<file path="src/rtl/bldc_pkg.sv">
// Shared definitions for the BLDC register master: FSM states, register
// addresses, control-word field offsets and the duty ramp step helper.
package bldc_pkg;

    typedef enum logic [2:0] {
        ST_IDLE,
        ST_WR,
        ST_RD,
        ST_CAP,
        ST_WAIT,
        ST_ABORT_WR
    } state_t;

    localparam logic ADDR_CTRL = 1'b0;
    localparam logic ADDR_STAT = 1'b1;

    localparam int EN_BIT   = 15;
    localparam int DUTY_LSB = 16;
    localparam int VEL_LSB  = 24;

    // Move cur toward tgt by at most stp (0 behaves as 1). Nine-bit
    // intermediates catch overflow/underflow so the result never wraps and
    // the last step lands exactly on the target.
    function automatic logic [7:0] duty_step(input logic [7:0] cur,
                                             input logic [7:0] tgt,
                                             input logic [7:0] stp);
        logic [8:0] s9;
        logic [8:0] sum9;
        logic [8:0] dif9;
        logic [7:0] res;
        s9   = (stp == 8'd0) ? 9'd1 : {1'b0, stp};
        sum9 = {1'b0, cur} + s9;
        dif9 = {1'b0, cur} - s9;
        if (tgt > cur) begin
            res = (sum9 >= {1'b0, tgt}) ? tgt : sum9[7:0];
        end else if (tgt < cur) begin
            res = (dif9[8] || (dif9[7:0] <= tgt)) ? tgt : dif9[7:0];
        end else begin
            res = cur;
        end
        return res;
    endfunction

endpackage

</file>
<file path="src/rtl/bldc_tick_div.sv">
// Interval counter for the ramp WAIT phase: while clr_i is low it counts and
// raises tick_o on the cycle that completes DIV-1 counted cycles.
// DIV below 2 behaves like DIV = 2 (a single WAIT cycle).
module bldc_tick_div #(
    parameter int DIV = 50000
) (
    input  logic clk,
    input  logic rst,
    input  logic clr_i,
    output logic tick_o
);

    localparam int TERM = (DIV > 2) ? DIV - 2 : 0;
    localparam int CW   = (DIV > 2) ? $clog2(DIV) : 1;

    logic [CW-1:0] cnt_q;
    logic [CW-1:0] cnt_d;

    assign tick_o = !clr_i && (cnt_q == CW'(TERM));

    // Next count: restart on clear or on the terminal count, else advance.
    always_comb begin
        cnt_d = cnt_q;
        if (clr_i || tick_o) begin
            cnt_d = '0;
        end else begin
            cnt_d = cnt_q + CW'(1);
        end
    end

    // Counter register.
    always_ff @(posedge clk or negedge rst) begin
        if (!rst) begin
            cnt_q <= '0;
        end else begin
            cnt_q <= cnt_d;
        end
    end

endmodule

</file>
<file path="src/rtl/bldc_reg_master.sv">
// BLDC register master: ramps the motor duty toward a target by writing the
// control register once per update interval, reading back status after each
// write. A stop pulse writes a disable word and returns to idle.
module bldc_reg_master
    import bldc_pkg::*;
#(
    parameter int UPDATE_DIV = 50000,
    parameter int DATA_W     = 32
) (
    input  logic              clk,
    input  logic              rst,
    input  logic              start,
    input  logic              stop,
    input  logic [7:0]        target_duty,
    input  logic [7:0]        target_vel,
    input  logic [7:0]        step,
    output logic              write,
    output logic              read,
    output logic              addr,
    output logic [DATA_W-1:0] data_in,
    input  logic [DATA_W-1:0] data_out,
    output logic [7:0]        cur_duty,
    output logic [DATA_W-1:0] status,
    output logic              status_valid,
    output logic              busy,
    output logic              done
);

    state_t            state_q, state_d;
    logic [7:0]        tgt_q, step_q, vel_q;
    logic [7:0]        cur_duty_q, nxt_duty;
    logic              write_q, read_q, addr_q;
    logic [DATA_W-1:0] data_in_q, status_q;
    logic              status_valid_q, done_q, busy_q;
    logic              latch_targets, done_d, tick;
    logic [7:0]        wr_vel;

    function automatic logic [DATA_W-1:0] ctrl_word(input logic [7:0] vel,
                                                    input logic [7:0] duty,
                                                    input logic       en);
        logic [DATA_W-1:0] w;
        w                   = '0;
        w[VEL_LSB +: 8]     = vel;
        w[DUTY_LSB +: 8]    = duty;
        w[EN_BIT]           = en;
        return w;
    endfunction

    bldc_tick_div #(.DIV(UPDATE_DIV)) u_tick (
        .clk    (clk),
        .rst    (rst),
        .clr_i  (state_q != ST_WAIT),
        .tick_o (tick)
    );

    // Next-state and next-duty decode; stop overrides every other transition.
    always_comb begin
        state_d       = state_q;
        nxt_duty      = cur_duty_q;
        latch_targets = 1'b0;
        case (state_q)
            ST_IDLE: begin
                if (start) begin
                    state_d       = ST_WR;
                    latch_targets = 1'b1;
                    nxt_duty      = duty_step(cur_duty_q, target_duty, step);
                end
            end
            ST_WR:       state_d = ST_RD;
            ST_RD:       state_d = ST_CAP;
            ST_CAP:      state_d = (cur_duty_q == tgt_q) ? ST_IDLE : ST_WAIT;
            ST_WAIT: begin
                if (tick) begin
                    state_d  = ST_WR;
                    nxt_duty = duty_step(cur_duty_q, tgt_q, step_q);
                end
            end
            ST_ABORT_WR: state_d = ST_IDLE;
            default:     state_d = ST_IDLE;
        endcase
        if (stop) begin
            state_d       = ST_ABORT_WR;
            latch_targets = 1'b0;
        end
    end

    assign done_d = (state_q == ST_CAP) && (state_d == ST_IDLE);
    // The first write of a ramp carries the velocity being latched that edge.
    assign wr_vel = latch_targets ? target_vel : vel_q;

    // State register.
    always_ff @(posedge clk or negedge rst) begin
        if (!rst) begin
            state_q <= ST_IDLE;
        end else begin
            state_q <= state_d;
        end
    end

    // Registered bus strobes, data, duty and status, all keyed on the state
    // being entered so every output is glitch-free and aligned with its state.
    always_ff @(posedge clk or negedge rst) begin
        if (!rst) begin
            tgt_q          <= '0;
            step_q         <= '0;
            vel_q          <= '0;
            write_q        <= 1'b0;
            read_q         <= 1'b0;
            addr_q         <= ADDR_CTRL;
            data_in_q      <= '0;
            cur_duty_q     <= '0;
            status_q       <= '0;
            status_valid_q <= 1'b0;
            done_q         <= 1'b0;
            busy_q         <= 1'b0;
        end else begin
            if (latch_targets) begin
                tgt_q  <= target_duty;
                step_q <= step;
                vel_q  <= target_vel;
            end
            write_q <= (state_d == ST_WR) || (state_d == ST_ABORT_WR);
            read_q  <= (state_d == ST_RD);
            addr_q  <= (state_d == ST_RD) ? ADDR_STAT : ADDR_CTRL;
            if (state_d == ST_WR) begin
                cur_duty_q <= nxt_duty;
                data_in_q  <= ctrl_word(wr_vel, nxt_duty, 1'b1);
            end else if (state_d == ST_ABORT_WR) begin
                cur_duty_q <= 8'd0;
                data_in_q  <= ctrl_word(vel_q, 8'd0, 1'b0);
            end
            status_valid_q <= (state_q == ST_CAP);
            if (state_q == ST_CAP) begin
                status_q <= data_out;
            end
            done_q <= done_d;
            busy_q <= (state_d != ST_IDLE);
        end
    end

    assign write        = write_q;
    assign read         = read_q;
    assign addr         = addr_q;
    assign data_in      = data_in_q;
    assign cur_duty     = cur_duty_q;
    assign status       = status_q;
    assign status_valid = status_valid_q;
    assign done         = done_q;
    assign busy         = busy_q;

endmodule
</file>
<file path="config.mk">
export PLATFORM = ihp-sg13g2
export DESIGN_NAME = bldc_reg_master
export DESIGN_NICKNAME = d
export VERILOG_FILES = /design/src/rtl/bldc_pkg.sv /design/src/rtl/bldc_tick_div.sv /design/src/rtl/bldc_reg_master.sv
export SDC_FILE = /design/constraint.sdc
export NUM_CORES = 1
export LEC_CHECK = 0
export ABC_CLOCK_PERIOD_IN_PS = 4200
export CORE_MARGIN = 24
export CORE_UTILIZATION = 39
export DETAILED_ROUTE_END_ITERATION = 6
export DONT_BUFFER_PORTS = 1
export GPL_TIMING_DRIVEN = 0
export PLACE_DENSITY = 0.53
export SYNTH_ARGS = -nofsm -noshare
export SYNTH_HDL_FRONTEND = slang
export SYNTH_SLANG_ARGS = --single-unit
</file>
<file path="constraint.sdc">
create_clock -name clk -period 4.2 [get_ports clk]
set_input_delay 0.21 -clock clk [delete_from_list [all_inputs] [get_ports clk]]
set_output_delay 0.21 -clock clk [all_outputs]
set_load 0.01 [all_outputs]
</file>
======== Word level (Yosys, flattened, before mapping) ========
Index checks and enable logic that the tools add are counted.
word-level totals
  register bits after elaboration ......... 121
  input port bits ......................... 60
  output and inout bits ................... 78
cells by class
  $add $sub $neg .......................... 5
  magnitude comparators ................... 8
  eq/ne operators ......................... 10
  multiplexer cells ....................... 28
  reduce and logical (&&, ||, !) cells .... 13
operator list
  operator                                                               count
  8-bit two-way mux                                                      15
  32-bit two-way mux                                                     2
  8-bit by 8-bit adder with 9-bit output                                 2
  9-bit by 8-bit >= comparator with 1-bit output                         2
  8-bit by 8-bit subtractor with 9-bit output                            2
  16-bit by 1-bit adder with 16-bit output, second input constant        1
  16-bit equality test, second input constant                            1
  8-bit greater-than comparator                                          2
  8-bit <= comparator                                                    2
  8-bit zero test                                                        2
  8-bit less-than comparator                                             2
  16-bit two-way mux                                                     1
  8-bit case mux with 2 select lines                                     1
  3-bit case mux with 5 select lines                                     1
  3-bit two-way mux                                                      4
  3-bit by 2-bit equality test with 1-bit output, second input constant  3
  8-bit equality test                                                    1
  3-bit by 1-bit equality test with 1-bit output, second input constant  2
  3-bit equality test, second input constant                             2
  3-bit zero test                                                        2
  1-bit logical OR                                                       4
  1-bit two-way mux                                                      4
  3-bit != test, second input constant                                   1
  3-bit nonzero test                                                     1
  other kinds (3)                                                        4

======== Longest topological paths before layout ========
Gate-level depths: netlist of the first run.
  word-level depth ........................ 11
  mapped depth ............................ 18
  depth with buffers taken out ............ 13

======== Cells and area by module ========
Synthesis of the first run repeated with hierarchy kept, for this count alone.
unflattened totals
  cells, all modules ...................... 922
  area total of the unflattened synthesis .. 13384.1 um^2
by module, submodules not included
  module           instances  cells each  area an instance (um^2)
  bldc_reg_master  1          839         11918.0
  bldc_tick_div    1          83          1466.0

======== Worst setup path after synthesis of the first run ========
OpenSTA, ideal clock, no wires.
  path type ............................... reg2reg
  from .................................... register cur_duty_q[1] (netlist: cur_duty[1])
  to ...................................... register cur_duty_q[2] (netlist: cur_duty[2])
  library setup time ...................... 119 ps
  data arrival time ....................... 2333 ps
  path slack .............................. 1748 ps
  cell stages (with the launch flop) ...... 18
  path buffers ............................ 4
  cells stage by stage .................... dfrbpq_1 > buf_4 > nor2b_1 > o21ai_1 > a221oi_1 > buf_4 > nand2_1 > nand4_1 > nand4_1 > buf_2 > a21o_1 > nand3b_1 > a21oi_1 > a221oi_1 > buf_4 > mux2_2 > mux2_2 > a21o_1
between the ends
  longest elaborated chain between the ends .. 9
  elaborated cells between the ends (all ways) .. 33
RTL lines
  what                                         line                                          RTL
  start, declared                              bldc_reg_master.sv:31                         logic [7:0] cur_duty_q, nxt_duty;
  start signal, assigned                       bldc_reg_master.sv:126                        cur_duty_q <= nxt_duty;
  8-bit by 8-bit subtractor with 9-bit output  bldc_pkg.sv:33                                dif9 = {1'b0, cur} - s9;
  8-bit <= comparator                          bldc_pkg.sv:37                                res = (dif9[8] || (dif9[7:0] <= tgt)) ? tgt : dif9[7:0];
  1-bit logical OR                             bldc_pkg.sv:37
  8-bit two-way mux                            bldc_pkg.sv:37
  8-bit two-way mux                            bldc_pkg.sv:36                                end else if (tgt < cur) begin
  8-bit two-way mux                            bldc_pkg.sv:34                                if (tgt > cur) begin
  8-bit two-way mux, on equally long branches  bldc_reg_master.sv:73, bldc_reg_master.sv:63
  8-bit case mux with 2 select lines           bldc_reg_master.sv:61                         case (state_q)
  8-bit two-way mux                            bldc_reg_master.sv:125                        if (state_d == ST_WR) begin
Parallel ways exist; a longest one is shown, timed or not.
A chain may end at the register's enable or synchronous reset.

======== Worst setup path after layout of the first run ========
  from .................................... register cur_duty_q[1] (netlist: cur_duty[1])
  to ...................................... register cur_duty_q[0] (netlist: cur_duty[0])
The elaborated chain is that of the path after synthesis.

==> run_results.csv, run 1 <==
group,metric,value,unit
setup_path,cpMaxStageDelayCell,"dfrbpq_1",
yosys,avgSynthCellArea,13.60,um2
setup_path,critPathMaxStageDelay,0.32,ns
run_status,violations,"fanout limit",
route,wl_metal2,20.93,mm
timing,skew,0.02120,ns
timing,final.min_clock_period,3.574,ns
pwr,p_int,2.734,mW
route,dr.pass1.iters,7,
clocking,cts_made_buffers,17,
setup_path,crit_arrival,3.74,ns
route,viasPerCell,6.754,
floorplanning,row_count,51,
clocking,htree_levels,4,
timing,worst_pin_slew,0.5835,ns
timing,finalCritPeriodShare,0.8510,
clocking,clkLatencyLatePin,0.31,ns
pwr,powerDensity,232.0,nW/um2
floorplanning,core-area,38120,um2
route,wl_metal3,17.78,mm
pwr,p_comb_frac,0.354,
setup_path,critPathLaunch,"cur_duty[1]",
floorplanning,die_area,60450,um2
setup_path,crit_fanout,8,
setup_path,r2r_end,"cur_duty[0]",
global_route,first_global_vias,8271,
pwr,p_leak,1406,nW
setup_path,cp-end-kind,"register",
run_status,status,"finished with violations",
pwr,swShare,0.3088,
final_layout,drive_gt1_frac,0.06762,
setup_path,crit_top_cell,"buf_1",
timing,hold_violations,0,
yosys,netlist_top_cells_area,"dfrbpq_1 31%, mux2_1 8.3%, o21ai_1 5.9%",
yosys,ys_top_cells_by_count,"105 x nor2_1, 99 x o21ai_1, 97 x dfrbpq_1, 95 x nand2_1, 85 x buf_1",
timing,setup_violations,0,
setup_path,rr_startpoint,"cur_duty[1]",
route,dr_wl_metal4,1.649,mm
global_route,grt_max_degree,98,
yosys,syn_area,15270,um2
timing,drv_fanout,1,
run,max-cap-violations,0,
pwr,p_seq_frac,0.423,
route,wl_per_cell,32.13,um
setup_path,startpoint_type,"register",
clocking,clk_pin_slew,0.03,ns
placed_design,dpl-instance-area,15840,um2
placed_design,dp_hpwl,32.22,mm
final_layout,n_fill_cell,2339,
timing,fmax,279.8,MHz
yosys,seq_area_frac_synth,0.3112,
clocking,cts_resized,0,
timing,rsz0062_at_grt,"no",
final_layout,postLayoutCellArea,17060,um2
final_layout,finalNetCount,1304,
floorplanning,io_pins,138,
global_route,gr-total-overflow,0,
route,wl,40.38,mm
timing,fin_setup_tns,0,ns
yosys,synthCells,1123,
min_path,hold_path.class,"in2async",
yosys,yosysTopAreaCellShare,0.3112,
pwr,vdd_drop_max,7521,uV
final_layout,diodes,0,
clocking,cts_tree,"done",
yosys,synth-seq-cells,97,
setup_path,crit_required,4.37,ns
route,drcViolationCount,0,
route,first_iter_violations,557,
timing,finalMaxSlewViolations,0,
clocking,clock_sinks,97,
global_route,antenna_found_initial,0,
clocking,cts-root-buf,"buf_8",
placed_design,portBuffers,0,
setup_path,critPathKind,"reg2reg",
yosys,synth_top_area_cell,"dfrbpq_1",
yosys,yosys_warnings,1,
floorplanning,taps,0,
floorplanning,die_width,245.9,um
setup_path,rrSetupSlack,0.63,ns
setup_path,endpoint,"cur_duty[0]",
yosys,synth_cell_types,38,
placed_design,gp_congestion,0.5800,
pwr,switchingPower,1.222,mW
setup_path,crit_chain,"buf_4, buf_1, buf_2, buf_1, buf_1, buf_1, nand2_1, nand3b_1, o21ai_1, nor3_1, o21ai_1, a221oi_1, a221oi_1, a221oi_1, buf_2, buf_1, mux2_1, a21oi_1, a21oi_1, a21o_1, a21o_1",
floorplanning,initial_core_util,0.4005,
setup_path,r2r_cells,21,
route,vias,8490,
final_layout,syn_to_final_growth,11.72,%
yosys,synth.most_common_cell,"nor2_1",
timing,fin_hold_ws,0.01167,ns
pwr,finalPower,3.958,mW
floorplanning,die_y,245.9,um
pwr,clkPwrFrac,0.222,
final_layout,fin_util,0.4475,
global_route,grt_pass1_wl,59.91,mm
clocking,clk_path_buf_depth,2,
timing,slew_headroom,0.7673,
route,ant_nets,0,
global_route,track_usage,0.08527,
yosys,ys.flop_type,"dfrbpq_1",
[what timing repair did]
item	4_1_cts	5_1_grt
setup buffers	0	0
endpoints found under the hold margin	0	24
hold buffers	0	24
[layer usage]
layer   vias up  part of all wire  track usage
Metal3      219              0.44       0.1347
Metal5        -           0.00050            0
Metal2     4036              0.52       0.2100
Metal4        4             0.041     0.004527
Metal1     4231                 -            -
[stage by stage]
step / instances / setup slack (ns)
floorplan: 1137 / 1.748
global placement: 1137 / 1.092
detailed placement: 1201 / 0.6496
CTS: 1233 / 0.6254
global route: 1257 / 0.3252
finish: 1257 / 0.6258
[sequential cells by signal (all words and copies together) (netlist names), 3 cells and up]
name          flops
tgt_q             8
step_q            8
vel_q             8
u_tick.cnt_q     16
data_in          10
state_q           3
cur_duty          7
status           32
[power by group through the flow]
stage	registers (mW)	clock network, mW	logic, mW
6_report	1.68	0.880	1.40
3_5_place_dp	1.69	0	1.37
2_1_floorplan	1.64	0	1.04
5_1_grt	1.70	0.936	1.54
4_1_cts	1.68	0.898	1.37
3_3_place_gp	1.69	0	1.32
[layout make-up]
class	instances	area, um2	share of cell area
clock inverters	15	81.65	0.004786
repair buffers	88	856.4	0.05020
plain buffers	134	1256	0.07360
clock buffers	17	749.3	0.04393
tie cells	15	108.9	0.006382
multi-input cells	848	9019	0.5287
flip-flops and latches	97	4752	0.2786
inverters	43	235.9	0.01383
[critical path: cells and delay by family (launching register included)]
family,cells,cell delay [ns]
buf+inv,8,1.44
compound gates,9,1.20
flops,1,0.32
simple gates,3,0.29
mux,1,0.21
[worst min path at each step]
stage,from,endpoint,slack [ns]
final,rst,status[14],0.01
after global routing,data_out[22],status[22],-0.001
after CTS,data_out[28],status[28],0.003
after detailed placement,vel_q[4],vel_q[4],0.31
after global placement,vel_q[6],vel_q[6],0.31
after floorplan,vel_q[1],vel_q[1],0.30
[layout by cell type, fill, tap and decap left out, drive strengths merged, types with 18 or more instances in the layout]
cell,n
nor2b,21
nand2,95
a21o,30
nor4,35
a221oi,43
buf,215
nand4,22
nand3,37
mux2,76
nor3,37
dfrbpq,97
or2,20
o21ai,99
nor2,106
and2,25
xnor2,37
a21oi,58
inv,58
a22oi,18
nand2b,29
dlygate4sd3,24
[logic make-up (layout without fill, tap and decap cells)]
family                    after synthesis  after routing  share of synthesized area
buffers and inverters                 177            297                    0.09768
other                                   1             15                  0.0004753
muxes                                  76             76                    0.09102
AOI/OAI and AO/OA                     248            248                     0.1726
DFF                                    97             97                     0.3112
xor gates and xnor gates               51             51                    0.04848
and+or+nand+nor                       473            473                     0.2785
No activity file was read; power rests on OpenSTA's default activity.
==> run 2: changes to the inputs <==
- CORE_ASPECT_RATIO: default -> 0.8
- REMOVE_ABC_BUFFERS: default -> 1
==> run 2 against run 1 <==
Effect of this change: the flow still finishes with violations (fanout limit); utilization decreased by 3.8 points; worst hold slack improved by 0.0021 ns; final area decreased by 7.8%; worst setup slack got worse by 0.063 ns; critical endpoint is now cur_duty[4]; sequential power about the same; die area increased by 0.20%; non-clock buffer count decreased by 131; routed wire length decreased by 9.0%; total power decreased by 4.2%; clock power about the same; final cell count decreased by 10%; combinational power decreased by 13%.
==> run_results.csv, run 2 (synthesis gave the netlist of run 1 again) <==
group,metric,value,unit
global_route,grt_pass1_wl,55.96,mm
final_layout,multi_input_area,9019,um2
clocking,cts_made_buffers,17,
timing,hold_violations,0,
timing,rsz0062_at_grt,"no",
timing,finalCritPeriodShare,0.8660,
final_layout,drive_gt1_frac,0.03286,
min_path,hold_path.class,"in2reg",
floorplanning,die_area,60570,um2
clocking,htree_levels,4,
floorplanning,initial_core_util,0.3977,
placed_design,portBuffers,0,
route,viasPerCell,6.945,
placed_design,dp_hpwl,29.08,mm
route,drcViolationCount,0,
placed_design,dp.cells,1079,
pwr,switchingPower,1.161,mW
pwr,p_comb_frac,0.322,
global_route,first_global_vias,7894,
clocking,cts_resized,0,
global_route,antenna_found_initial,0,
global_route,gr-total-overflow,0,
clocking,cts-root-buf,"buf_8",
final_layout,layout_commonest_cell,"nor2_1",
pwr,p_leak,1481,nW
final_layout,diodes,0,
floorplanning,die_width,269.2,um
run_status,status,"finished with violations",
setup_path,crit_fanout,8,
setup_path,crit_arrival,3.82,ns
route,wl,36.73,mm
run,max-cap-violations,0,
route,vias,7820,
pwr,clkPwrFrac,0.232,
route,first_iter_violations,430,
floorplanning,row_count,46,
global_route,grt_max_degree,98,
pwr,p_int,2.630,mW
final_layout,final_cell_mix,"105 x nor2_1, 99 x o21ai_1, 97 x dfrbpq_1",
min_path,hold_path_depth,2,
final_layout,finalNetCount,1173,
route,wl_per_cell,32.62,um
timing,worst_pin_slew,0.6862,ns
global_route,track_usage,0.07881,
floorplanning,core-area,38390,um2
pwr,vdd_drop_max,3400,uV
clocking,clk_path_buf_depth,2,
timing,fmax,274.9,MHz
timing,setup_violations,0,
clocking,clk_pin_slew,0.03,ns
setup_path,r2r_cells,18,
setup_path,startpoint_type,"register",
final_layout,n_fill_cell,2450,
final_layout,register_area,4752,um2
final_layout,fin_cells,1126,
setup_path,cp-end-kind,"register",
timing,finalMaxSlewViolations,0,
floorplanning,io_pins,138,
route,dr.pass1.iters,5,
floorplanning,die_y,225.0,um
setup_path,crit_required,4.38,ns
timing,final.min_clock_period,3.637,ns
pwr,swShare,0.3062,
timing,skew,0.01160,ns
run_status,violations,"fanout limit",
clocking,clock_sinks,97,
timing,drv_fanout,1,
setup_path,critPathKind,"reg2reg",
clocking,clkLatencyLatePin,0.30,ns
timing,fin_setup_tns,0,ns
pwr,powerDensity,241.3,nW/um2
floorplanning,taps,0,
final_layout,largest_register_ffs,32,
route,ant_nets,0,
final_layout,syn_to_final_growth,2.971,%
placed_design,gp_congestion,0.5123,
timing,slew_headroom,0.7263,
clocking,cts_tree,"done",
pwr,p_seq_frac,0.447,
-- run 2: power groups by stage --
stage	Clock [mW]	Combinational, mW	Sequential [mW]
after detailed placement	0	1.19	1.71
final	0.879	1.22	1.69
after global placement	0	1.06	1.80
after global routing	0.929	1.35	1.72
after CTS	0.894	1.20	1.70
after floorplan	0	0.850	1.70
-- run 2: layout make-up --
class | count | share of cell area
Clock inverter | 15 | 0.005193
Multi-Input combinational cell | 848 | 0.5736
Tie cell | 15 | 0.006924
Sequential cell | 97 | 0.3022
Timing Repair Buffer | 91 | 0.04939
Inverter | 43 | 0.01500
Clock buffer | 17 | 0.04766
-- run 2: per-layer routing --
metal	wire length [um]	global-route usage	vias to the layer above
Metal1	-	-	3970
Metal2	18310	0.1839	3685
Metal5	0	0	-
Metal3	17640	0.1359	165
Metal4	784	0	0
-- run 2: path summary, 6_finish.rpt --
path	end	slack [ns]	from
min in group asynchronous	status[8]	0.02	rst
worst min register to register	vel_q[4]	0.32	vel_q[4]
worst min-delay path	tgt_q[3]	0.01	target_duty[3]
max in group asynchronous	status[6]	3.77	rst
worst max register to register	cur_duty[4]	0.56	cur_duty[0]
worst max-delay path	cur_duty[4]	0.56	cur_duty[0]
-- run 2: repair_timing --
| item | in CTS | in global routing |
|---|---|---|
| endpoints found under the setup margin | 3 | 3 |
| endpoints found under the hold margin | 5 | 8 |
| setup buffers | 2 | 1 |
| hold buffers | 5 | 7 |
| pin swaps | 1 | 1 |
-- run 2: worst max-delay path: stages, from the launching register on --
cell	delay (ns)
dfrbpq_1	0.23
buf_1	0.25
buf_1	0.24
buf_1	0.21
nor4_1	0.09
a21o_1	0.20
a221oi_1	0.22
buf_1	0.21
o21ai_1	0.25
nand4_1	0.11
nand4_1	0.37
a21o_1	0.19
nand3b_1	0.07
nand3_1	0.09
a221oi_1	0.15
buf_4	0.16
mux2_1	0.17
a221oi_1	0.18
a21o_1	0.11
-- run 2: per-stage QoR --
| step | hold WS (ns) | power (mW) | worst slack, ns | instance area (um2) | util |
|---|---|---|---|---|---|
| 2_1_floorplan | 0.2934 | 2.552 | 0.9779 | 14120 | - |
| 6_report | 0.01381 | 3.793 | 0.5626 | 15720 | 0.4095 |
| 5_1_grt | 0.00003159 | 3.998 | 0.1623 | 15720 | 0.4095 |
| 3_5_place_dp | 0.3134 | 2.901 | -0.02935 | 14670 | 0.3820 |
| 4_1_cts | 0.0003441 | 3.796 | 0.3104 | 15600 | 0.4064 |
| 3_3_place_gp | 0.3104 | 2.860 | -0.1520 | 14120 | 0.3677 |
==> run 3: changes to the inputs <==
- GPL_TIMING_DRIVEN: 0 -> default
==> run 3 against run 2 <==
Effect of this change: the flow still finishes with violations (fanout limit); routed wire length is 1.6% lower; worst setup slack gained 0.080 ns; final area is 0.77% higher; die area stayed put; sequential share of layout area fell by 0.23 points; first-iteration DRC count up 4.9%; clock skew is 0.0012 ns lower; largest cell class unchanged; largest power group unchanged.
==> run_results.csv, run 3 (synthesis gave the netlist of run 1 again) <==
group,metric,value,unit
timing,drv_fanout,1,
setup_path,critPathMaxStageDelay,0.55,ns
setup_path,cp-end-kind,"register",
floorplanning,die_y,225.0,um
clocking,cts-root-buf,"buf_8",
min_path,hold_path.class,"in2async",
final_layout,finalNetCount,1172,
route,ant_nets,0,
route,viasPerCell,6.951,
floorplanning,die_area,60570,um2
route,wl_per_cell,32.12,um
timing,fin_hold_ws,0.01525,ns
global_route,grt_pass1_wl,55.02,mm
timing,fin_setup_tns,0,ns
timing,rsz0062_at_grt,"no",
setup_path,crit_arrival,3.74,ns
timing,finalMaxSlewViolations,0,
setup_path,startpoint_type,"register",
global_route,first_global_vias,7993,
timing,worst_pin_slew,0.6692,ns
global_route,grt_max_degree,98,
setup_path,crit_fanout,8,
final_layout,multi_input_area,9019,um2
timing,setup_violations,0,
clocking,clock_sinks,97,
placed_design,dp.cells,1066,
clocking,clkLatencyLatePin,0.30,ns
floorplanning,core-area,38390,um2
floorplanning,die_width,269.2,um
clocking,clk_pin_slew,0.03,ns
final_layout,n_fill_cell,2424,
timing,fmax,281.1,MHz
route,wl,36.13,mm
floorplanning,io_pins,138,
clocking,cts_resized,0,
final_layout,layout_commonest_cell,"nor2_1",
route,first_iter_violations,451,
setup_path,cpMaxStageDelayCell,"a221oi_1",
clocking,clk_path_buf_depth,2,
placed_design,dp_hpwl,28.60,mm
final_layout,diodes,0,
final_layout,syn_to_final_growth,3.767,%
final_layout,fin_cells,1125,
timing,final.min_clock_period,3.557,ns
placed_design,portBuffers,0,
floorplanning,row_count,46,
pwr,p_leak,1483,nW
timing,slew_headroom,0.7331,
placed_design,gp_congestion,0.5046,
floorplanning,initial_core_util,0.3977,
final_layout,register_area,4752,um2
run_status,violations,"fanout limit",
setup_path,crit_chain,"buf_1, nor2b_1, o21ai_1, a221oi_1, buf_1, nand2_1, nand4_1, nand4_1, a21o_1, nand3b_1, a21oi_1, a221oi_1, mux2_1, a221oi_1, a21o_1",
final_layout,largest_register_ffs,32,
global_route,track_usage,0.07757,
setup_path,critPathKind,"reg2reg",
global_route,gr-total-overflow,0,
setup_path,crit_required,4.38,ns
setup_path,crit_top_cell,"a221oi_1",
clocking,cts_made_buffers,17,
route,drcViolationCount,0,
final_layout,drive_gt1_frac,0.03200,
setup_path,worst-path-buf-inv,2,
floorplanning,taps,0,
run,max-cap-violations,0,
setup_path,crit_family,"compound AO/OA/AOI/OAI gates",
timing,hold_violations,0,
global_route,antenna_found_initial,0,
run_status,status,"finished with violations",
route,vias,7820,
clocking,htree_levels,4,
pwr,vdd_drop_max,4520,uV
timing,skew,0.01045,ns
timing,finalCritPeriodShare,0.8470,
route,dr.pass1.iters,4,
pwr,powerDensity,238.8,nW/um2
final_layout,final_cell_mix,"105 x nor2_1, 99 x o21ai_1, 97 x dfrbpq_1",
clocking,cts_tree,"done",
[run 3: changes by cell type in the layout (fill, tap and decap cells not counted)]
cell           delta
buf_1            -15
buf_4             -1
dlygate4sd3_1    +15
[run 3: worst register-to-register path, delay by kind of cell, from the launching register on]
kind	cells	stage delay (ns)
compound gates	7	1.61
simple gates	5	0.84
buf+inv	2	0.42
flops	1	0.30
mux	1	0.28
[run 3: path summary, 6_finish.rpt]
| path | from | end | slack (ns) | cells past startpoint |
|---|---|---|---|---|
| min in group clk | target_duty[1] | tgt_q[1] | 0.02 | 2 |
| min | rst | status[8] | 0.02 | 0 |
| min reg2reg | step_q[2] | step_q[2] | 0.30 | 2 |
| max | cur_duty[1] | cur_duty[0] | 0.64 | 15 |
| max reg2reg | cur_duty[1] | cur_duty[0] | 0.64 | 15 |
| max in group asynchronous | rst | status[15] | 3.79 | 1 |
[run 3: metrics by stage]
step	area, um2	power [mW]	util	worst slack, ns
detailed placement	14570	2.888	0.3796	0.7496
global placement	14570	2.895	0.3796	0.8938
finish	15850	3.783	0.4127	0.6427
floorplan	14120	2.552	-	0.9779
global route	15850	4.001	0.4127	0.3135
CTS	15750	3.793	0.4102	0.7323
[run 3: timing repair]
action                                  CTS  global route
endpoints found under the setup margin    0             0
setup buffers                             0             0
endpoints found under the hold margin    21             5
hold buffers                             21             6
[run 3: area by class of cell]
type / count / area share
tie: 15 / 0.006870
multi-input combinational: 848 / 0.5692
sequential: 97 / 0.2999
timing repair buffer: 90 / 0.05668
clock inverter: 15 / 0.005153
inverter: 43 / 0.01489
clock buffer: 17 / 0.04729
[run 3: power breakdown]
part	internal (mW)	switching [mW]
Clock	0.581	0.295
Combinational	0.508	0.686
Sequential	1.54	0.168
[run 3: layer usage]
layer,global-route usage,part of all wire,routed length (um),vias to the layer above
Metal5,0,0.00089,32,-
Metal4,0.00007088,0.014,514,7
Metal2,0.1701,0.48,17420,3736
Metal3,0.1423,0.50,18160,118
Metal1,-,-,-,3959
